This design was run with modified .lib files in place of the original ASAP7 PDK's. Gate delays, capacitances and power were changed (see the excerpt below), so these are not the results of the original ASAP7. The PDK's .lef, .gds and wire RC files are unchanged.

[src/rtl/mips_pkg.sv]
// Shared front-end definitions: next-PC mux encodings, sequencer states and the
// per-cycle front-end control bundle.
package mips_pkg;

   localparam int unsigned REG_W   = 5;
   localparam int unsigned PCSRC_W = 2;

   typedef enum logic [PCSRC_W-1:0] {
      PCSRC_SEQ = 2'd0,
      PCSRC_BR  = 2'd1,
      PCSRC_JR  = 2'd2,
      PCSRC_J   = 2'd3
   } pcsrc_e;

   typedef enum logic [1:0] {
      FE_BOOT  = 2'd0,
      FE_RUN   = 2'd1,
      FE_IMISS = 2'd2
   } fe_state_e;

   typedef struct packed {
      pcsrc_e pcsrc;
      logic   pc_we;
      logic   ifid_we;
      logic   ifid_flush;
      logic   idex_bubble;
   } fe_ctrl_t;

endpackage

[src/rtl/sat_counter.sv]
// Up-counter with synchronous clear that sticks at MAX instead of wrapping.
module sat_counter #(
   parameter int unsigned   W   = 8,
   parameter logic [W-1:0]  MAX = '1
) (
   input  logic         clk,
   input  logic         rst,
   input  logic         clr_i,
   input  logic         inc_i,
   output logic [W-1:0] cnt_o
);

   logic [W-1:0] cnt_q, cnt_d;

   always_comb begin
      cnt_d = cnt_q;
      if (clr_i) begin
         cnt_d = '0;
      end else if (inc_i && (cnt_q != MAX)) begin
         cnt_d = cnt_q + W'(1);
      end
   end

   always_ff @(posedge clk or posedge rst) begin
      if (rst) begin
         cnt_q <= '0;
      end else begin
         cnt_q <= cnt_d;
      end
   end

   assign cnt_o = cnt_q;

endmodule

[src/rtl/pc_redirect_ctrl.sv]
// Front-end sequencer: next-PC select, load-use / imem-wait holds, IF/ID flush,
// ID/EX bubble, fetch timeout flag and saturating stall/redirect counters.
module pc_redirect_ctrl
   import mips_pkg::*;
#(
   parameter bit          BRANCH_FLUSH  = 1'b1,
   parameter int unsigned IMISS_TIMEOUT = 64,
   parameter int unsigned CNT_W         = 32
) (
   input  logic               clk,
   input  logic               rst,
   input  logic               id_valid,
   input  logic               id_beq,
   input  logic               id_bne,
   input  logic               id_j,
   input  logic               id_jr,
   input  logic               id_uses_rt,
   input  logic [REG_W-1:0]   id_rs,
   input  logic [REG_W-1:0]   id_rt,
   input  logic               id_rs_eq_rt,
   input  logic               ex_mem_read,
   input  logic [REG_W-1:0]   ex_rd,
   input  logic               imem_ready,
   output logic [PCSRC_W-1:0] pcsrc,
   output logic               pc_we,
   output logic               ifid_we,
   output logic               ifid_flush,
   output logic               idex_bubble,
   output logic               fetch_err,
   output logic [CNT_W-1:0]   stall_cnt,
   output logic [CNT_W-1:0]   redirect_cnt
);

   localparam int unsigned       MISS_W   = $clog2(IMISS_TIMEOUT + 1);
   localparam logic [MISS_W-1:0] MISS_MAX = MISS_W'(IMISS_TIMEOUT);
   localparam logic [MISS_W-1:0] MISS_PRE = MISS_W'(IMISS_TIMEOUT - 1);

   fe_state_e         state_q, state_d;
   fe_ctrl_t          ctrl;
   pcsrc_e            take_sel;
   logic              lu, take, redirect_apply;
   logic              stall_inc, miss_inc, miss_clr;
   logic              fetch_err_q, fetch_err_d;
   logic [MISS_W-1:0] miss_cnt;

   // Hazard terms from the ID/EX boundary.
   assign lu = id_valid && ex_mem_read && (ex_rd != '0) &&
               ((ex_rd == id_rs) || (id_uses_rt && (ex_rd == id_rt)));

   assign take = id_valid &&
                 (id_j || id_jr || (id_beq && id_rs_eq_rt) || (id_bne && !id_rs_eq_rt));

   always_comb begin
      take_sel = PCSRC_BR;
      if (id_jr) begin
         take_sel = PCSRC_JR;
      end else if (id_j) begin
         take_sel = PCSRC_J;
      end
   end

   // Next-state and output decode; imem hold beats load-use beats redirect.
   always_comb begin
      state_d          = state_q;
      ctrl.pcsrc       = PCSRC_SEQ;
      ctrl.pc_we       = 1'b0;
      ctrl.ifid_we     = 1'b0;
      ctrl.ifid_flush  = 1'b0;
      ctrl.idex_bubble = 1'b0;
      redirect_apply   = 1'b0;
      case (state_q)
         FE_BOOT: begin
            ctrl.ifid_flush  = 1'b1;
            ctrl.idex_bubble = 1'b1;
            state_d          = FE_RUN;
         end
         default: begin
            if (!imem_ready) begin
               ctrl.idex_bubble = 1'b1;
               state_d          = FE_IMISS;
            end else begin
               state_d = FE_RUN;
               if (lu) begin
                  ctrl.idex_bubble = 1'b1;
               end else if (take) begin
                  ctrl.pcsrc      = take_sel;
                  ctrl.pc_we      = 1'b1;
                  ctrl.ifid_we    = 1'b1;
                  ctrl.ifid_flush = BRANCH_FLUSH;
                  redirect_apply  = 1'b1;
               end else begin
                  ctrl.pc_we   = 1'b1;
                  ctrl.ifid_we = 1'b1;
               end
            end
         end
      endcase
   end

   always_ff @(posedge clk or posedge rst) begin
      if (rst) begin
         state_q <= FE_BOOT;
      end else begin
         state_q <= state_d;
      end
   end

   assign stall_inc = (state_q != FE_BOOT) && !ctrl.pc_we;
   assign miss_inc  = (state_q == FE_IMISS) && !imem_ready;
   assign miss_clr  = (state_d == FE_RUN);

   // Sets on the same edge the miss counter reaches the timeout; sticky until reset.
   assign fetch_err_d = fetch_err_q || (miss_inc && (miss_cnt == MISS_PRE));

   always_ff @(posedge clk or posedge rst) begin
      if (rst) begin
         fetch_err_q <= 1'b0;
      end else begin
         fetch_err_q <= fetch_err_d;
      end
   end

   sat_counter #(.W(MISS_W), .MAX(MISS_MAX)) u_miss_cnt (
      .clk   (clk),
      .rst   (rst),
      .clr_i (miss_clr),
      .inc_i (miss_inc),
      .cnt_o (miss_cnt)
   );

   sat_counter #(.W(CNT_W)) u_stall_cnt (
      .clk   (clk),
      .rst   (rst),
      .clr_i (1'b0),
      .inc_i (stall_inc),
      .cnt_o (stall_cnt)
   );

   sat_counter #(.W(CNT_W)) u_redirect_cnt (
      .clk   (clk),
      .rst   (rst),
      .clr_i (1'b0),
      .inc_i (redirect_apply),
      .cnt_o (redirect_cnt)
   );

   assign pcsrc       = ctrl.pcsrc;
   assign pc_we       = ctrl.pc_we;
   assign ifid_we     = ctrl.ifid_we;
   assign ifid_flush  = ctrl.ifid_flush;
   assign idex_bubble = ctrl.idex_bubble;
   assign fetch_err   = fetch_err_q;

endmodule

[config.mk]
export PLATFORM = asap7
export DESIGN_NAME = pc_redirect_ctrl
export DESIGN_NICKNAME = d
export VERILOG_FILES = /design/src/rtl/mips_pkg.sv /design/src/rtl/sat_counter.sv /design/src/rtl/pc_redirect_ctrl.sv
export SDC_FILE = /design/constraint.sdc
export NUM_CORES = 1
export LEC_CHECK = 0
export ABC_AREA = 0
export BC_NLDM_LIB_FILES = /design/modified/asap7sc7p5t_AO_RVT_FF_nldm_211120.lib /design/modified/asap7sc7p5t_INVBUF_RVT_FF_nldm_220122.lib /design/modified/asap7sc7p5t_OA_RVT_FF_nldm_211120.lib /design/modified/asap7sc7p5t_SIMPLE_RVT_FF_nldm_211120.lib /design/modified/asap7sc7p5t_SEQ_RVT_FF_nldm_220123.lib
export BUFFER_PORTS_ARGS = -buffer_cell BUFx2_ASAP7_75t_R
export CAP_MARGIN = 20
export CORE_ASPECT_RATIO = 1.25
export CORE_MARGIN = 2
export CORE_UTILIZATION = 25
export CORNER = BC
export CTS_BUF_LIST = BUFx16f_ASAP7_75t_R
export CTS_CLUSTER_DIAMETER = 40
export DETAILED_ROUTE_END_ITERATION = 7
export GPL_ROUTABILITY_DRIVEN = 0
export PLACE_DENSITY_LB_ADDON = 0.08
export SYNTH_ARGS = -nofsm -noshare
export SYNTH_HDL_FRONTEND = slang
export SYNTH_SLANG_ARGS = --single-unit
[constraint.sdc]
# times in ps, capacitances in fF
create_clock -name clk -period 715 [get_ports clk]
set_input_delay 35.75 -clock clk [delete_from_list [all_inputs] [get_ports clk]]
set_output_delay 35.75 -clock clk [all_outputs]
set_load 2 [all_outputs]
[asap7_excerpts/config.mk]
# Some lines of asap7/config.mk
# A value set with ?= is a default, which the design's own settings replace.
export DONT_USE_CELLS          = *x1p*_ASAP7* *xp*_ASAP7*
export DONT_USE_CELLS          += SDF* ICG*
export IO_PLACER_H             ?= M4
export IO_PLACER_V             ?= M5
export PLACE_DENSITY ?= 0.60
export MIN_ROUTING_LAYER       ?= M2
export MIN_CLK_ROUTING_LAYER   ?= M4
export MAX_ROUTING_LAYER       ?= M7
[asap7_excerpts/tech.lef]
# Some lines of asap7/lef/asap7_tech_1x_201209.lef
LAYER M2
  TYPE ROUTING ;
  DIRECTION HORIZONTAL ;
  WIDTH 0.018 ;
  PITCH 0.045 0.036 ;
END M2
LAYER M3
  TYPE ROUTING ;
  DIRECTION VERTICAL ;
  PITCH 0.036 ;
  WIDTH 0.018 ;
END M3
LAYER M4
  TYPE ROUTING ;
  DIRECTION HORIZONTAL ;
  PITCH 0.048 ;
  WIDTH 0.024 ;
END M4
LAYER M5
  TYPE ROUTING ;
  DIRECTION VERTICAL ;
  PITCH 0.048 ;
  WIDTH 0.024 ;
END M5
LAYER M6
  TYPE ROUTING ;
  DIRECTION HORIZONTAL ;
  PITCH 0.064 ;
  WIDTH 0.032 ;
END M6
LAYER M7
  TYPE ROUTING ;
  DIRECTION VERTICAL ;
  PITCH 0.064 ;
  WIDTH 0.032 ;
  TYPE ROUTING ;
  DIRECTION VERTICAL ;
END M7
# Some lines of asap7/lef/asap7sc7p5t_28_R_1x_220121a.lef
SITE asap7sc7p5t
  CLASS CORE ;
  SIZE 0.054 BY 0.270 ;
END asap7sc7p5t
[asap7_excerpts/setRC.tcl]
# Some lines of asap7/setRC.tcl
# kohm/um and fF/um, for estimates until the routed wires are extracted.
set_layer_rc -layer M2 -resistance 4.62311E-02 -capacitance 1.84542E-01
set_layer_rc -layer M3 -resistance 3.63251E-02 -capacitance 1.53955E-01
set_layer_rc -layer M4 -resistance 2.03083E-02 -capacitance 1.89434E-01
set_layer_rc -layer M5 -resistance 1.93005E-02 -capacitance 1.71593E-01
set_layer_rc -layer M6 -resistance 1.18619E-02 -capacitance 1.76146E-01
set_layer_rc -layer M7 -resistance 1.25311E-02 -capacitance 1.47030E-01
set_wire_rc -signal -resistance 3.23151E-02 -capacitance 1.73323E-01
set_wire_rc -clock -resistance 5.13971E-02 -capacitance 1.44549E-01
[asap7_excerpts/modified/cells.lib]
/* modified .lib: these are not the original PDK's values */
/* An excerpt, not the whole library; the values are the modified ones that the flow read. It holds,
   for a selection of cell families, the type with the most total area after synthesis of run 1.
   Some cells of the worst setup path after layout of run 1 are included. Some of that path's arcs
   have their delay table, with only the index points near the path's slews and loads. Further
   tables are examples, with their first few index points only. Units and nominal conditions, the
   same in each file, are given once. Everything else is left out. */
/* /design/modified/asap7sc7p5t_AO_RVT_FF_nldm_211120.lib (modified) */
library (asap7sc7p5t_AO_RVT_FF_nldm_211120) {
  delay_model : table_lookup;
  capacitive_load_unit (1,ff);
  leakage_power_unit : "1pW";
  time_unit : "1ps";
  voltage_unit : "1V";
  nom_voltage : 0.77;
  lu_table_template (delay_template_7x7_x1) {
    variable_1 : input_net_transition;
    variable_2 : total_output_net_capacitance;
  }
  cell (AOI21x1_ASAP7_75t_R) {
    area : 0.11664;
    leakage_power () {
      value : 54.939;
    }
    pin (Y) {
      direction : output;
      function : "(!A1 * !B) + (!A2 * !B)";
      timing () {
        related_pin : "A1";
        timing_sense : negative_unate;
        timing_type : combinational;
        cell_rise (delay_template_7x7_x1) {
          index_1 ("5, 10");
          index_2 ("0.36, 0.72, 1.44");
          values ( \
            "11.6976, 13.7286, 17.5983", \
            "13.5404, 15.7982, 19.735" \
          );
        }
      }
    }
    pin (A1) {
      direction : input;
      capacitance : 1.07862;
    }
    pin (A2) {
      direction : input;
      capacitance : 0.9481;
    }
    pin (B) {
      direction : input;
      capacitance : 1.08021;
    }
  }
}
/* /design/modified/asap7sc7p5t_INVBUF_RVT_FF_nldm_220122.lib (modified) */
library (asap7sc7p5t_INVBUF_RVT_FF_nldm_211120) {
  lu_table_template (delay_template_7x7_x1) {
    variable_1 : input_net_transition;
    variable_2 : total_output_net_capacitance;
  }
  power_lut_template (power_template_7x7_x1) {
    variable_1 : input_transition_time;
    variable_2 : total_output_net_capacitance;
  }
  cell (BUFx2_ASAP7_75t_R) {
    area : 0.0729;
    leakage_power () {
      value : 60.0152;
    }
    pin (Y) {
      direction : output;
      function : "A";
      timing () {
        related_pin : "A";
        timing_sense : positive_unate;
        timing_type : combinational;
        cell_rise (delay_template_7x7_x1) {
          index_1 ("5, 10");
          index_2 ("1.44, 2.88, 5.76");
          values ( \
            "14.7579, 17.4177, 22.1339", \
            "16.5312, 19.1842, 23.9033" \
          );
        }
      }
    }
    pin (A) {
      direction : input;
      capacitance : 0.432782;
    }
  }
  cell (INVx1_ASAP7_75t_R) {
    area : 0.04374;
    leakage_power () {
      value : 21.2005;
    }
    pin (Y) {
      direction : output;
      function : "!A";
      timing () {
        related_pin : "A";
        timing_sense : negative_unate;
        timing_type : combinational;
        cell_rise (delay_template_7x7_x1) {
          index_1 ("5, 10");
          index_2 ("0.72, 1.44");
          values ( \
            "7.46469, 10.303", \
            "9.58895, 12.72" \
          );
        }
      }
      internal_power () {
        related_pin : "A";
        rise_power (power_template_7x7_x1) {
          index_1 ("5, 10");
          index_2 ("0.72, 1.44, 2.88");
          values ( \
            "0.143625, 0.14792, 0.151445", \
            "0.138286, 0.140871, 0.143488" \
          );
        }
      }
    }
    pin (A) {
      direction : input;
      capacitance : 0.574321;
    }
  }
}
/* /design/modified/asap7sc7p5t_OA_RVT_FF_nldm_211120.lib (modified) */
library (asap7sc7p5t_OA_RVT_FF_nldm_211120) {
  lu_table_template (delay_template_7x7_x1) {
    variable_1 : input_net_transition;
    variable_2 : total_output_net_capacitance;
  }
  cell (OAI21x1_ASAP7_75t_R) {
    area : 0.11664;
    leakage_power () {
      value : 47.6188;
    }
    pin (Y) {
      direction : output;
      function : "(!A1 * !A2) + (!B)";
      timing () {
        related_pin : "A1";
        timing_sense : negative_unate;
        timing_type : combinational;
        cell_rise (delay_template_7x7_x1) {
          index_1 ("80, 160");
          index_2 ("11.52, 23.04, 46.08");
          values ( \
            "62.5138, 93.699, 154.878", \
            "82.8114, 120.809, 182.987" \
          );
        }
      }
    }
    pin (A1) {
      direction : input;
      capacitance : 0.991368;
    }
    pin (A2) {
      direction : input;
      capacitance : 0.863136;
    }
    pin (B) {
      direction : input;
      capacitance : 1.10311;
    }
  }
}
/* /design/modified/asap7sc7p5t_SIMPLE_RVT_FF_nldm_211120.lib (modified) */
library (asap7sc7p5t_SIMPLE_RVT_FF_nldm_250407) {
  lu_table_template (delay_template_7x7) {
    variable_1 : input_net_transition;
    variable_2 : total_output_net_capacitance;
  }
  power_lut_template (power_template_7x7) {
    variable_1 : input_transition_time;
    variable_2 : total_output_net_capacitance;
  }
  cell (AND3x1_ASAP7_75t_R) {
    area : 0.08748;
    cell_leakage_power : 48.3617;
    leakage_power () {
      value : 48.3617;
    }
    pin (Y) {
      direction : output;
      function : "(A * B * C)";
      timing () {
        related_pin : "A";
        timing_sense : positive_unate;
        timing_type : combinational;
        cell_rise (delay_template_7x7) {
          index_1 ("5, 10");
          index_2 ("0.72, 1.44");
          values ( \
            "20.043, 23.3005", \
            "21.6409, 24.8803" \
          );
        }
      }
    }
    pin (A) {
      direction : input;
      capacitance : 0.640256;
    }
    pin (B) {
      direction : input;
      capacitance : 0.600198;
    }
    pin (C) {
      direction : input;
      capacitance : 0.632509;
    }
  }
  cell (NAND2x1_ASAP7_75t_R) {
    area : 0.08748;
    cell_leakage_power : 48.195;
    leakage_power () {
      value : 48.195;
    }
    pin (Y) {
      direction : output;
      function : "(!A) + (!B)";
      timing () {
        related_pin : "A";
        timing_sense : negative_unate;
        timing_type : combinational;
        cell_rise (delay_template_7x7) {
          index_1 ("5, 10, 20");
          index_2 ("0.72, 1.44");
          values ( \
            "11.1671, 14.0504", \
            "13.5273, 16.4278", \
            "17.7038, 21.1549" \
          );
        }
      }
    }
    pin (A) {
      direction : input;
      capacitance : 0.798445;
    }
    pin (B) {
      direction : input;
      capacitance : 0.799607;
    }
  }
  cell (NOR2x1_ASAP7_75t_R) {
    area : 0.08748;
    cell_leakage_power : 23.3952;
    leakage_power () {
      value : 23.3952;
    }
    pin (Y) {
      direction : output;
      function : "(!A * !B)";
      timing () {
        related_pin : "A";
        timing_sense : negative_unate;
        timing_type : combinational;
        cell_rise (delay_template_7x7) {
          index_1 ("5, 10");
          index_2 ("0.72, 1.44, 2.88");
          values ( \
            "10.4339, 13.3389, 19.0207", \
            "12.3081, 15.3058, 21.016" \
          );
        }
      }
    }
    pin (A) {
      direction : input;
      capacitance : 0.980496;
    }
    pin (B) {
      direction : input;
      capacitance : 0.993771;
    }
  }
  cell (OR4x1_ASAP7_75t_R) {
    area : 0.10206;
    cell_leakage_power : 46.4373;
    leakage_power () {
      value : 46.4373;
    }
    pin (Y) {
      direction : output;
      function : "(A) + (B) + (C) + (D)";
    }
    pin (A) {
      direction : input;
      capacitance : 0.650361;
    }
    pin (B) {
      direction : input;
      capacitance : 0.607509;
    }
    pin (C) {
      direction : input;
      capacitance : 0.606211;
    }
    pin (D) {
      direction : input;
      capacitance : 0.624139;
    }
  }
  cell (OR5x1_ASAP7_75t_R) {
    area : 0.11664;
    pin (Y) {
      direction : output;
      function : "(A) + (B) + (C) + (D) + (E)";
      timing () {
        related_pin : "C";
        timing_sense : positive_unate;
        timing_type : combinational;
        cell_fall (delay_template_7x7) {
          index_1 ("40, 80");
          index_2 ("2.88, 5.76");
          values ( \
            "69.3259, 82.7209", \
            "77.4684, 91.2151" \
          );
        }
      }
      timing () {
        related_pin : "D";
        timing_sense : positive_unate;
        timing_type : combinational;
        cell_fall (delay_template_7x7) {
          index_1 ("10, 20, 40");
          index_2 ("1.44, 2.88, 5.76");
          values ( \
            "55.1469, 63.2226, 76.5733", \
            "57.7424, 65.8136, 79.1668", \
            "62.1681, 70.2839, 83.6493" \
          );
        }
      }
      timing () {
        related_pin : "E";
        timing_sense : positive_unate;
        timing_type : combinational;
        cell_rise (delay_template_7x7) {
          index_1 ("160, 320");
          index_2 ("0.72, 1.44");
          values ( \
            "59.1408, 63.2928", \
            "73.8639, 78.5549" \
          );
        }
        cell_fall (delay_template_7x7) {
          index_1 ("20, 40, 80");
          index_2 ("5.76, 11.52, 23.04");
          values ( \
            "79.45, 102.581, 145.443", \
            "83.2642, 106.408, 149.287", \
            "88.5799, 112.006, 155.086" \
          );
        }
      }
    }
    pin (A) {
      direction : input;
      capacitance : 0.561667;
    }
    pin (B) {
      direction : input;
      capacitance : 0.517253;
    }
    pin (C) {
      direction : input;
      capacitance : 0.515269;
    }
    pin (D) {
      direction : input;
      capacitance : 0.515671;
    }
    pin (E) {
      direction : input;
      capacitance : 0.556033;
    }
  }
  cell (TIEHIx1_ASAP7_75t_R) {
    area : 0.04374;
    cell_leakage_power : 0.570798;
    leakage_power () {
      value : 0.570798;
    }
    pin (H) {
      direction : output;
      function : "1";
    }
  }
  cell (XNOR2x2_ASAP7_75t_R) {
    area : 0.16038;
    cell_leakage_power : 95.7063;
    leakage_power () {
      value : 95.7063;
    }
    pin (Y) {
      direction : output;
      function : "(A * B) + (!A * !B)";
      timing () {
        related_pin : "B";
        timing_sense : non_unate;
        timing_type : combinational;
        cell_rise (delay_template_7x7) {
          index_1 ("10, 20, 40");
          index_2 ("1.44, 2.88");
          values ( \
            "28.9248, 31.9388", \
            "32.4285, 35.4405", \
            "37.2187, 40.2338" \
          );
        }
      }
      internal_power () {
        related_pin : "B";
        rise_power (power_template_7x7) {
          index_1 ("5, 10, 20");
          index_2 ("1.44, 2.88");
          values ( \
            "1.65283, 1.67891", \
            "1.63704, 1.66156", \
            "1.62746, 1.65248" \
          );
        }
      }
    }
    pin (A) {
      direction : input;
      capacitance : 0.865792;
    }
    pin (B) {
      direction : input;
      capacitance : 0.811472;
    }
  }
}
/* /design/modified/asap7sc7p5t_SEQ_RVT_FF_nldm_220123.lib (modified) */
library (asap7sc7p5t_SEQ_RVT_FF_nldm_220123) {
  lu_table_template (delay_template_7x7) {
    variable_1 : input_net_transition;
    variable_2 : total_output_net_capacitance;
  }
  power_lut_template (passive_power_template_7x1) {
    variable_1 : input_transition_time;
  }
  cell (DFFASRHQNx1_ASAP7_75t_R) {
    area : 0.37908;
    leakage_power () {
      value : 87.7087;
    }
    pin (QN) {
      direction : output;
      function : "IQN";
      timing () {
        related_pin : "CLK";
        timing_sense : non_unate;
        timing_type : rising_edge;
        cell_fall (delay_template_7x7) {
          index_1 ("5, 10, 20");
          index_2 ("2.88, 5.76");
          values ( \
            "62.6538, 75.5625", \
            "64.7146, 77.6194", \
            "68.4728, 81.3782" \
          );
        }
      }
    }
    pin (CLK) {
      direction : input;
      capacitance : 0.347175;
      internal_power () {
        when : "(!D * !RESETN * !SETN * !QN)";
        rise_power (passive_power_template_7x1) {
          index_1 ("5, 10");
          values ( \
            "0.40809, 0.402185" \
          );
        }
      }
    }
    pin (D) {
      direction : input;
      capacitance : 0.430166;
    }
    pin (RESETN) {
      direction : input;
      capacitance : 0.554007;
    }
    pin (SETN) {
      direction : input;
      capacitance : 0.803477;
    }
    ff (IQN,IQNN) {
      clear : "!SETN";
      clocked_on : "CLK";
      next_state : "!D";
      preset : "!RESETN";
    }
  }
}
(results with the modified .lib)
Word level (Yosys, flattened, before mapping):

Cells that the tools add are included.

* equality and inequality tests: 8
* multiplexer cells: 17
* add/subtract/negate cells: 3
* reductions and logical operators: 25

Operators with widths (number)
* $add 32x1->32 const B: 2
* $ne 32x32->1 const B: 2
* $mux 7: 2
* $logic_and 1x1->1: 13
* $mux 2: 6
* $eq 5x5->1: 2
* $mux 5: 2
* $add 7x1->7 const B: 1
* $eq 7x6->1 const B: 1
* $ne 7x7->1 const B: 1
* $mux 1: 6
* $logic_or 1x1->1: 5
* $reduce_bool 5->1: 1
* $mux 4: 1
* $reduce_bool 2->1: 2
* $logic_not 1->1: 3
* $eq 2x1->1 const B: 1
* $eq 2x2->1 const B: 1
* $logic_not 2->1: 1

* input bits: 26
* output and inout bits: 71
* logic and storage cells: 58
* flip-flop bits (word level): 74

Logic depth before layout (Yosys ltp):

Gate-level depths: netlist of run 1.

* word-level depth: 11
* mapped depth: 9
* depth with buffers taken out: 7

Hierarchy:

Synthesis of run 1 repeated with hierarchy kept, for this count alone.

* cells, all modules: 551
* area total of the unflattened synthesis: 73.060 um^2

By module, submodules not included
* sat_counter (u_redirect_cnt ...): instances 2, sequential area each 12.131 um^2, area an instance 30.851 um^2, cells an instance 231
* pc_redirect_ctrl: instances 1, sequential area each 1.137 um^2, area an instance 5.759 um^2, cells an instance 48
* sat_counter (u_miss_cnt): instances 1, sequential area each 2.654 um^2, area an instance 5.599 um^2, cells an instance 41

Worst setup path before layout of run 1:

Ideal clock, no wire load.

* kind: register to register
* start point: register u_redirect_cnt.cnt_q[0], in the netlist u_redirect_cnt.cnt_o[0]
* end point: register u_redirect_cnt.cnt_q[20], in the netlist u_redirect_cnt.cnt_o[20]
* setup time: 21.2 ps
* arrival time: 381.7 ps
* required time: 693.8 ps
* clock period less this slack: 402.9 ps
* stages on the path, launching flop included: 9
* path buffers: 2
* path slack: 312.1 ps
* cells stage by stage: DFFASRHQNx1 > BUFx6f > OR5x1 > OR5x1 > OR5x1 > BUFx6f > OR4x1 > OR3x1 > XNOR2x1

* longest elaborated chain between the ends: 2
* elaborated cells on any way between the ends: 3
* classes of those cells: add/sub (1); eq/ne (1); reduce/logical (1)

RTL lines
* start: declaration: line sat_counter.sv:13 `logic [W-1:0] cnt_q, cnt_d;`
* start signal: assignment: line sat_counter.sv:28 `cnt_q <= cnt_d;`
* parallel branches: the longest is 2 deep, another holds $add 32x1->32

Several ways; the timed one is not identified.
A chain may end at the register's enable or synchronous reset.

Final worst setup path of run 1:

* start point: register u_redirect_cnt.cnt_q[0], in the netlist u_redirect_cnt.cnt_o[0]
* end point: register u_redirect_cnt.cnt_q[17], in the netlist u_redirect_cnt.cnt_o[17]

The elaborated chain is that of the path after synthesis.

Use of the excerpt's cells after synthesis of run 1:

Cells by type
* DFFASRHQNx1: number 74, area of all instances 28.052 um^2
* XNOR2x2: number 52, area of all instances 8.340 um^2
* INVx1: number 78, area of all instances 3.412 um^2
* OR4x1: number 26, area of all instances 2.654 um^2
* AND3x1: number 29, area of all instances 2.537 um^2
* AOI21x1: number 18, area of all instances 2.100 um^2
* OR5x1: number 16, area of all instances 1.866 um^2
* NOR2x1: number 18, area of all instances 1.575 um^2
* BUFx2: number 13, area of all instances 0.948 um^2
* OAI21x1: number 5, area of all instances 0.583 um^2
* NAND2x1: number 6, area of all instances 0.525 um^2
* TIEHIx1: number 1, area of all instances 0.044 um^2
* other types (15): number 81, area of all instances 8.369 um^2
* all cells: number 417, area of all instances 61.003 um^2

Worst setup path after layout of run 1, arc by arc:

Extracted parasitics: loads include the wires, and delays are computed at the effective capacitance, not at the whole load.

* kind: register to register
* clock arrival at the launching flip-flop: 41.0 ps

Arcs
* DFFASRHQNx1: pins CLK -> QN, transitions rise -> fall, input wire delay 0.0 ps, input transition 8.9 ps, load capacitance 4.75 fF, cell delay 72.3 ps, arrival at the output 113.3 ps
* OR5x1: pins C -> Y, transitions fall -> fall, input wire delay 0.7 ps, input transition 51.2 ps, load capacitance 2.91 fF, cell delay 71.6 ps, arrival at the output 185.6 ps
* OR5x1: pins D -> Y, transitions fall -> fall, input wire delay 0.3 ps, input transition 37.2 ps, load capacitance 2.84 fF, cell delay 69.3 ps, arrival at the output 255.2 ps
* OR5x1: pins E -> Y, transitions fall -> fall, input wire delay 0.4 ps, input transition 36.3 ps, load capacitance 11.03 fF, cell delay 102.7 ps, arrival at the output 358.2 ps
* OAI21x1: pins A1 -> Y, transitions fall -> rise, input wire delay 2.3 ps, input transition 102.6 ps, load capacitance 24.45 fF, cell delay 101.6 ps, arrival at the output 462.2 ps
* OR5x1: pins E -> Y, transitions rise -> rise, input wire delay 9.8 ps, input transition 175.2 ps, load capacitance 0.95 fF, cell delay 61.8 ps, arrival at the output 533.8 ps
* XNOR2x2: pins B -> Y, transitions rise -> rise, input wire delay 0.1 ps, input transition 19.4 ps, load capacitance 0.51 fF, cell delay 30.3 ps, arrival at the output 564.1 ps

* arrival time: 564.2 ps
* required time: 736.8 ps
* path slack: 172.6 ps

(results with the modified .lib)
==> results.ini, run 1 <==
[status]
outcome = finished, final reports clean

[sta]
slew_viol_final = 0
tightestPinTransition_ps = 225
min_period_ps = 542
skew_ps = 3.13
setup_viol = 0
fmax_ghz = 1.84
setup-tns-final_ps = 0
post-route-period-util = 0.759
grt_setup_unrepaired = false
slew_headroom = 0.296
hold_viol_final = 0
whs_ps = 11.5

[global_route]
gr-total-overflow = 0
grt_pass1_vias = 4119
grt_pass1_wl_um = 2290
track_usage = 0.0474
grt_max_degree = 75

[logic_synthesis]
yosysWarnings = 1
yosys_register_bits = 74
yosysSeqAreaShare = 0.460
syn_avg_cell_area_um2 = 0.146
syn_inst = 417
ys_types = 27
synth_area_um2 = 61.0

[setup_path]
worstPathArrival_ps = 564
end_kind = flip-flop
critical_path_class = reg -> reg
crit_required_ps = 737
start_kind = flip-flop
crit_path_max_fanout = 31

[drt]
routedWlPerCell_um = 2.13
via_per_inst = 6.13
drtAntennaViolNets = 0
vias = 4376
postRouteWirelength_um = 1520
drc_errors = 0
drtIter0Drc = 96
dr.pass1.iters = 3

[clocking]
cts_buffers = 9
postCtsHoldBufs = 0
cts_setup_buffers = 0
tritoncts = built
clk_pin_slew_ps = 9
cts-root-buf = BUFx16f
clock_path_buffers = 2
clock_sinks = 74
insertion_delay_ps = 41
cts_max_level = 3
cts_resized = 0

[power_and_ir_drop]
pwr-share-seq = 0.350
p_leak_nw = 25.4
ir_drop_v = 0.00184
p_clk_frac = 0.430
p_comb_frac = 0.220
switchingPower_w = 0.000117
intPower_w = 0.000381
sw_frac_of_total = 0.235
power_density_nw_per_um2 = 6460

[worst_hold_path]
hold_class = in -> reg

[finish]
final_nets = 608
area_delta_synth_final_pct = 26.2
layout-drive-gt1-share = 0.328
fillCellCount = 1212
diodes = 0
final_cells = 714

[placement]
dp_cells = 699
dp_hpwl_um = 1130
port_buffers = 96

[die]
start_util = 0.254
die_y_um = 21.5
io_pins = 97
die_w_um = 18.0
coreArea_um2 = 240
die_area_um2 = 386
fp-row-count = 64

[job]
max_cap_violations = 0

[cell type report]
cell class                      count  area, µm²  share of cell area
Clock buffer                        9       2.89              0.0375
Clock inverter                      6      0.394             0.00511
Tap cell                          128       3.73              0.0485
Timing Repair Buffer               98       7.17              0.0932
Inverter                           78       3.43              0.0445
Sequential cell                    74       28.1               0.364
Multi-Input combinational cell    247       28.1               0.365
Tie cell                           74       3.24              0.0420
[layout by cell type (no fill, tap or decap), drive strengths merged]
master       n
BUF        107
INV         84
DFFASRHQN   74
TIEHI       74
XNOR2       56
AND3        29
OR4         26
OR3         25
AOI21       18
NOR2        18
OR5         16
AND2        12
AND5         9
OR2          7
NAND2        6
AND4         6
OAI21        5
OA21         4
AO21         3
XOR2         2
NOR3         2
OA211        1
AO32         1
OAI22        1
[power by group through the flow]
stage                     Sequential, W  Combinational [W]  Clock [W]
after detailed placement       0.000177           0.000111          0
after floorplan                0.000174          0.0000822          0
final                          0.000174           0.000109   0.000214
after global routing           0.000175           0.000116   0.000223
after CTS                      0.000174           0.000112   0.000218
after global placement         0.000177           0.000111          0
[worst paths after layout]
path	startpoint	depth (start not counted)	end	slack, ps
min in group asynchronous	rst	3	fetch_err	34
worst max register to register	u_redirect_cnt.cnt_o[0]	6	u_redirect_cnt.cnt_o[17]	173
max in group asynchronous	rst	3	u_redirect_cnt.cnt_o[12]	643
worst min-delay path	imem_ready	2	u_miss_cnt.cnt_o[0]	11
worst max-delay path	u_redirect_cnt.cnt_o[0]	6	u_redirect_cnt.cnt_o[17]	173
worst min register to register	fetch_err	1	fetch_err	47
[critical path, stage by stage, from the launching register on]
cell and delay (ps):
DFFASRHQNx1 72, OR5x1 72, OR5x1 69, OR5x1 103, OAI21x1 102, OR5x1 62
XNOR2x2 30
[cell families (layout without fill, tap and decap cells)]
logic type | after synthesis | count (layout) | synth area share
AOI/OAI and AO/OA | 33 | 33 | 0.0612
xor gates and xnor gates | 58 | 58 | 0.153
buffers and inverters | 95 | 191 | 0.0791
DFF | 74 | 74 | 0.460
other | 1 | 74 | 0.000717
and+or+nand+nor | 156 | 156 | 0.246
[cell usage after synthesis]
| master | number | area [µm²] |
|---|---|---|
| NAND2x1 | 6 | 0.525 |
| OAI21x1 | 5 | 0.583 |
| OA21x2 | 4 | 0.408 |
| AO32x1 | 1 | 0.117 |
| AND4x1 | 6 | 0.612 |
| NOR2x1 | 18 | 1.57 |
| BUFx2 | 13 | 0.948 |
| OR3x1 | 25 | 2.19 |
| OR4x1 | 26 | 2.65 |
| BUFx3 | 2 | 0.175 |
| OR5x1 | 16 | 1.87 |
| AND5x1 | 9 | 1.05 |
| AOI21x1 | 18 | 2.10 |
| BUFx6f | 2 | 0.292 |
| AND2x2 | 12 | 1.05 |
| AO21x1 | 3 | 0.262 |
| XOR2x2 | 2 | 0.321 |
| INVx1 | 78 | 3.41 |
| AND3x1 | 29 | 2.54 |
| NOR3x1 | 2 | 0.321 |
| OR2x2 | 7 | 0.612 |
| XNOR2x1 | 4 | 0.700 |
| OA211x2 | 1 | 0.117 |
| OAI22x1 | 1 | 0.146 |
| XNOR2x2 | 52 | 8.34 |
| DFFASRHQNx1 | 74 | 28.1 |
| TIEHIx1 | 1 | 0.0437 |
[sequential cells by signal (all words and copies together) (netlist names)]
register / flops
u_redirect_cnt.cnt_o: 32
fetch_err: 1
u_miss_cnt.cnt_o: 7
state_q: 2
u_stall_cnt.cnt_o: 32
[layer usage]
| layer | GRT usage | wire [µm] | vias up |
|---|---|---|---|
| M7 | 0 | 0 | - |
| M6 | 0 | 0 | 0 |
| M5 | 0.0186 | 62 | 0 |
| M4 | 0.0228 | 149 | 52 |
| M3 | 0.0927 | 718 | 261 |
| M2 | 0.0980 | 588 | 2424 |
| M1 | - | - | 1639 |
[through the flow]
| stage | util | setup slack, ps | total power (W) | instance area [µm²] |
|---|---|---|---|---|
| 2_1_floorplan | - | 312 | 0.000256 | 64.2 |
| 3_3_place_gp | 0.307 | 187 | 0.000288 | 73.7 |
| 3_5_place_dp | 0.307 | 182 | 0.000288 | 73.7 |
| 4_1_cts | 0.321 | 180 | 0.000505 | 77.0 |
| 5_1_grt | 0.321 | 156 | 0.000515 | 77.0 |
| 6_report | 0.321 | 173 | 0.000497 | 77.0 |
Note: power is estimated with default switching activity, not from simulation.
==> inputs of run 2 (changes only) <==
==> constraint.sdc (replaced) <==
# times in ps, capacitances in fF
create_clock -name clk -period 488 [get_ports clk]
set_input_delay 24.4 -clock clk [delete_from_list [all_inputs] [get_ports clk]]
set_output_delay 24.4 -clock clk [all_outputs]
set_load 2 [all_outputs]
(results with the modified .lib)
==> run 2 against run 1 <==
Setup slack got worse by 130 ps. Critical path depth up 1. Count of clock-buffer cells in the layout did not move. First-iteration DRC count up 2.1%. Sequential share of layout area shrank 0.51 points. Combinational power increased by 54%. Power grew 48%. Sequential power is 46% higher.
==> results.ini, run 2 (same netlist as run 1, synthesis figures left out) <==
[die]
die_w_um = 18.0  ; unchanged
die_area_um2 = 386  ; unchanged
coreArea_um2 = 240  ; unchanged
die_y_um = 21.5  ; unchanged
io_pins = 97  ; unchanged
start_util = 0.254  ; unchanged
fp-row-count = 64  ; unchanged

[power_and_ir_drop]
power_density_nw_per_um2 = 9420  ; +46%
ir_drop_v = 0.00270  ; +47%
p_leak_nw = 26.1  ; +3.0%

[finish]
final_cell_mix = BUFx2, INVx1, DFFASRHQNx1, TIEHIx1, XNOR2x2
area_delta_synth_final_pct = 28.0
layout-drive-gt1-share = 0.338  ; +0.0101
fillCellCount = 1153  ; -4.9%
final_nets = 619  ; +1.8%
layout_commonest_cell = BUFx2
seqCellArea_um2 = 28.1  ; unchanged
diodes = 0  ; unchanged
multi_input_area_um2 = 28.1  ; unchanged
utilization = 0.326  ; +0.00456
final_area_um2 = 78.1  ; +1.4%

[clocking]
cts_buffers = 9  ; unchanged
insertion_delay_ps = 40  ; about the same
cts_setup_buffers = 0  ; unchanged
clk_pin_slew_ps = 9  ; about the same
cts-root-buf = BUFx16f
clock_sinks = 74  ; unchanged
cts_max_level = 3  ; unchanged
clock_path_buffers = 2  ; unchanged
tritoncts = built

[setup_path]
worstPathArrival_ps = 467  ; -97 ps
crit_required_ps = 509  ; -228 ps
end_kind = flip-flop
crit_path_max_fanout = 8  ; -74%
critical_path_class = reg -> reg
start_kind = flip-flop

[placement]
dpl_cell_area_um2 = 74.7  ; +1.3%
dp_hpwl_um = 1160  ; +2.7%
port_buffers = 96  ; unchanged

[global_route]
grt_pass1_wl_um = 2330  ; +1.7%
grt_max_degree = 75  ; unchanged
grt_pass1_vias = 4239  ; +2.9%
track_usage = 0.0478  ; +0.000406
gr-total-overflow = 0  ; unchanged

[sta]
setup_viol = 0  ; unchanged
slew_viol_final = 0  ; unchanged
skew_ps = 2.67  ; -0.457 ps
fmax_ghz = 2.24  ; +22%
grt_setup_unrepaired = false
hold_viol_final = 0  ; unchanged
slew_headroom = 0.498  ; +0.202
tightestPinTransition_ps = 161  ; -64.5 ps
min_period_ps = 446  ; -96.1 ps
post-route-period-util = 0.915  ; +0.156
setup-tns-final_ps = 0  ; unchanged

[drt]
vias = 4344  ; -0.73%
routedWlPerCell_um = 2.09  ; -2.0%
drtIter0Drc = 98  ; +2.1%
dr.pass1.iters = 4  ; +1
wl_m2_um = 607  ; +3.2%
postRouteWirelength_um = 1510  ; -0.33%
drc_errors = 0  ; unchanged
dr_wl_m3_um = 722  ; +0.56%
wl_m4_um = 130  ; -13%
via_per_inst = 5.98  ; -2.4%
drtAntennaViolNets = 0  ; unchanged

[job]
max_cap_violations = 0  ; unchanged

[status]
outcome = finished, final reports clean

[worst_hold_path]
hold_class = in -> reg

==> run 2: cell count changes in the layout (fill, tap and decap cells not counted) <==
cell,before,now
INVx3,2,4
INVx1,78,80
INVx4,1,0
BUFx6f,0,2
BUFx2,96,97
BUFx3,2,10
INVx2,3,1
==> run 2: report_power, final <==
part / internal, W / leakage [nW] / switching [W] / total (W)
Sequential: 0.000235 / 3.73 / 0.0000186 / 0.000254
Combinational: 0.0000948 / 20.2 / 0.0000728 / 0.000168
Clock: 0.000233 / 2.18 / 0.0000812 / 0.000314
==> run 2: routing by layer <==
layer / track usage / part of all wire / vias up
M6: 0 / 0 / 0
M5: 0.0171 / 0.036 / 0
M2: 0.101 / 0.40 / 2418
M3: 0.0937 / 0.48 / 212
M7: 0 / 0 / -
M4: 0.0218 / 0.086 / 51
M1: - / - / 1663
==> run 2: timing repair <==
action	CTS	global route
hold buffers	1	0
gates resized for setup	0	0
hold endpoints to repair	1	0
==> run 2: final cells by class <==
class                           instances  share of cell area
Inverter                               78              0.0439
Tie cell                               74              0.0414
Tap cell                              128              0.0478
Multi-Input combinational cell        247               0.360
Clock buffer                            9              0.0370
Timing Repair Buffer                  109               0.105
Sequential cell                        74               0.359
Clock inverter                          7             0.00541
==> run 2: worst paths after layout <==
check                                                 to  slack, ps                    start  cells after the start
worst min register to register                 fetch_err         48                fetch_err                      1
worst min-delay path                 u_miss_cnt.cnt_o[0]         13               imem_ready                      3
max in group asynchronous       u_redirect_cnt.cnt_o[16]        426                      rst                      3
min in group asynchronous          u_stall_cnt.cnt_o[31]         19                      rst                      3
worst max-delay path            u_redirect_cnt.cnt_o[19]         42  u_redirect_cnt.cnt_o[1]                      7
worst max register to register  u_redirect_cnt.cnt_o[19]         42  u_redirect_cnt.cnt_o[1]                      7
==> run 2: through the flow <==
stage               power (W)  hold WS (ps)  std cells  worst slack [ps]
floorplan            0.000376          19.1        490              85.1
global placement     0.000427          42.4        709              49.4
detailed placement   0.000428          43.2        709              45.8
CTS                  0.000745          10.6        726              42.9
global route         0.000761          12.1        726              32.8
finish               0.000736          13.0        726              41.7
==> run 2: critical path, cell delays in order, from the launching register on <==
cell         delay, ps
DFFASRHQNx1         64
OR5x1               69
OR5x1               69
OR5x1               81
BUFx3               33
OR2x2               34
OR4x1               45
XNOR2x2             30
==> inputs of run 3 (changes only) <==
==> constraint.sdc (replaced) <==
# times in ps, capacitances in fF
create_clock -name clk -period 430 [get_ports clk]
set_input_delay 21.5 -clock clk [delete_from_list [all_inputs] [get_ports clk]]
set_output_delay 21.5 -clock clk [all_outputs]
set_load 2 [all_outputs]
(results with the modified .lib)
==> run 3 against run 2 <==
Worst hold slack got worse by 2.2 ps. Sequential share of layout area barely moved. Die area did not move. Core utilization is essentially flat. Sequential power is 13% higher. Final area hardly changed. Final cell count unchanged. Critical endpoint is now u_redirect_cnt.cnt_o[25]. Largest cell class unchanged. Largest power group unchanged.
==> results.ini, run 3 (same netlist as run 1, synthesis figures left out) <==
[setup_path]
reg2reg_depth = 7  ; unchanged
crit_chain = OR5x1, OR5x1, OR5x1, BUFx3, OR3x1, OR4x1, XNOR2x2
crit_required_ps = 453  ; -56 ps
worstPathArrival_ps = 438  ; -29 ps
cp_top_family = simple AND/OR/NAND/NOR gates
crit_cells = 7  ; unchanged
regToRegSetupSlack_ps = 15  ; -27 ps
end_kind = flip-flop
start_kind = flip-flop
path_common_cell = OR5x1
path_buf_inv = 1  ; unchanged
critical_path_class = reg -> reg
crit_path_max_fanout = 14  ; +6
cpPeakStageDelay_ps = 69  ; -12 ps
crit_path_top_delay_cell = OR5x1

[finish]
diodes = 0  ; unchanged
layout-drive-gt1-share = 0.341  ; +0.00334
layout_commonest_cell = BUFx2
final_cells = 726  ; unchanged
utilization = 0.325  ; about the same
area_delta_synth_final_pct = 27.9  ; about the same
final_area_um2 = 78.0  ; about the same
final_nets = 619  ; unchanged
final_cell_mix = BUFx2, INVx1, DFFASRHQNx1, TIEHIx1, XNOR2x2

[die]
io_pins = 97  ; unchanged
die_y_um = 21.5  ; unchanged
die_area_um2 = 386  ; unchanged
die_w_um = 18.0  ; unchanged
coreArea_um2 = 240  ; unchanged
fp-row-count = 64  ; unchanged
start_util = 0.254  ; unchanged

[drt]
drtIter0Drc = 164  ; +67%
dr_wl_m3_um = 731  ; +1.2%
wl_m2_um = 608  ; +0.16%
vias = 4493  ; +3.4%
drtAntennaViolNets = 0  ; unchanged
routedWlPerCell_um = 2.12  ; +1.5%
drc_errors = 0  ; unchanged
postRouteWirelength_um = 1540  ; +1.5%
wl_m4_um = 141  ; +8.5%
dr.pass1.iters = 2  ; -2
dr.max_layer_used = M5
via_per_inst = 6.19  ; +3.4%

[global_route]
gr-total-overflow = 0  ; unchanged
track_usage = 0.0491  ; +0.00128
grt_pass1_wl_um = 2360  ; +1.2%
grt_pass1_vias = 4218  ; -0.50%
grt_max_degree = 49  ; -35%

[clocking]
clock_sinks = 74  ; unchanged
clk_pin_slew_ps = 10  ; about the same
tritoncts = built
cts_buffers = 9  ; unchanged
clock_path_buffers = 2  ; unchanged
cts_max_level = 3  ; unchanged
cts-root-buf = BUFx16f
insertion_delay_ps = 41  ; about the same

[power_and_ir_drop]
p_leak_nw = 26.2  ; +0.24%
ir_drop_v = 0.00309  ; +15%
power_density_nw_per_um2 = 10800  ; +14%

[sta]
skew_ps = 3.05  ; +0.380 ps
hold_viol_final = 0  ; unchanged
whs_ps = 10.9  ; -2.15 ps
setup_viol = 0  ; unchanged
post-route-period-util = 0.966  ; +0.0515
tightestPinTransition_ps = 192  ; +31.1 ps
fmax_ghz = 2.41  ; +7.4%
grt_setup_unrepaired = false
min_period_ps = 415  ; -30.9 ps
slew_viol_final = 0  ; unchanged
slew_headroom = 0.401  ; -0.0971
setup-tns-final_ps = 0  ; unchanged

[placement]
dp_hpwl_um = 1160  ; -0.46%
port_buffers = 96  ; unchanged
dpl_cell_area_um2 = 74.4  ; -0.39%
dp_cells = 707  ; -0.28%

[worst_hold_path]
min_path_cells = 3  ; unchanged
hold_class = in -> reg

[status]
outcome = finished, final reports clean

[job]
max_cap_violations = 0  ; unchanged

-- run 3: cell count changes in the layout (fill, tap and decap cells not counted) --
cell and delta:
BUFx6f -2, INVx4 +2, BUFx3 +2, INVx3 -1
INVx1 -2, INVx2 +1
-- run 3: final cells by class --
type | count | area [µm²]
tie | 74 | 3.24
clock inverter | 7 | 0.496
inverter | 78 | 3.43
tap | 128 | 3.73
fill | 1165 | 162
clock buffer | 9 | 2.89
multi-input combinational | 247 | 28.1
sequential | 74 | 28.1
timing repair buffer | 109 | 8.12
-- run 3: tightest hold or removal path, stage by stage --
cell and delay [ps]:
BUFx2 11, BUFx2 18, NOR2x1 14
-- run 3: per-stage QoR --
step                      setup slack [ps]  power (W)
final                                 14.6   0.000841
after floorplan                       27.1   0.000426
after global placement                18.8   0.000485
after global routing                 0.557   0.000871
after detailed placement              16.2   0.000486
after CTS                             13.9   0.000852
-- run 3: what timing repair did --
item / 4_1_cts / 5_1_grt
hold buffers: 1 / 0
endpoints found under the hold margin: 1 / 0
setup buffers: 0 / 2
setup endpoints to repair: 0 / 2
gates resized for setup: 0 / 0
-- run 3: worst paths after layout --
path	from	to
setup / recovery	u_redirect_cnt.cnt_o[2]	u_redirect_cnt.cnt_o[25]
hold / removal	imem_ready	u_miss_cnt.cnt_o[0]
setup reg to reg	u_redirect_cnt.cnt_o[2]	u_redirect_cnt.cnt_o[25]
hold reg to reg	fetch_err	fetch_err
max in group asynchronous	rst	u_stall_cnt.cnt_o[9]
min in group asynchronous	rst	u_miss_cnt.cnt_o[0]
-- run 3: routing by layer --
| layer | up-vias | track usage |
|---|---|---|
| M2 | 2540 | 0.104 |
| M6 | 0 | 0 |
| M5 | 0 | 0.0187 |
| M4 | 54 | 0.0234 |
| M3 | 236 | 0.0945 |
| M7 | - | 0 |
| M1 | 1663 | - |
-- run 3: report_power, final --
group          switching (W)  total [W]  internal, W
Sequential         0.0000202   0.000287     0.000267
Clock              0.0000966   0.000362     0.000266
Combinational      0.0000837   0.000192     0.000108
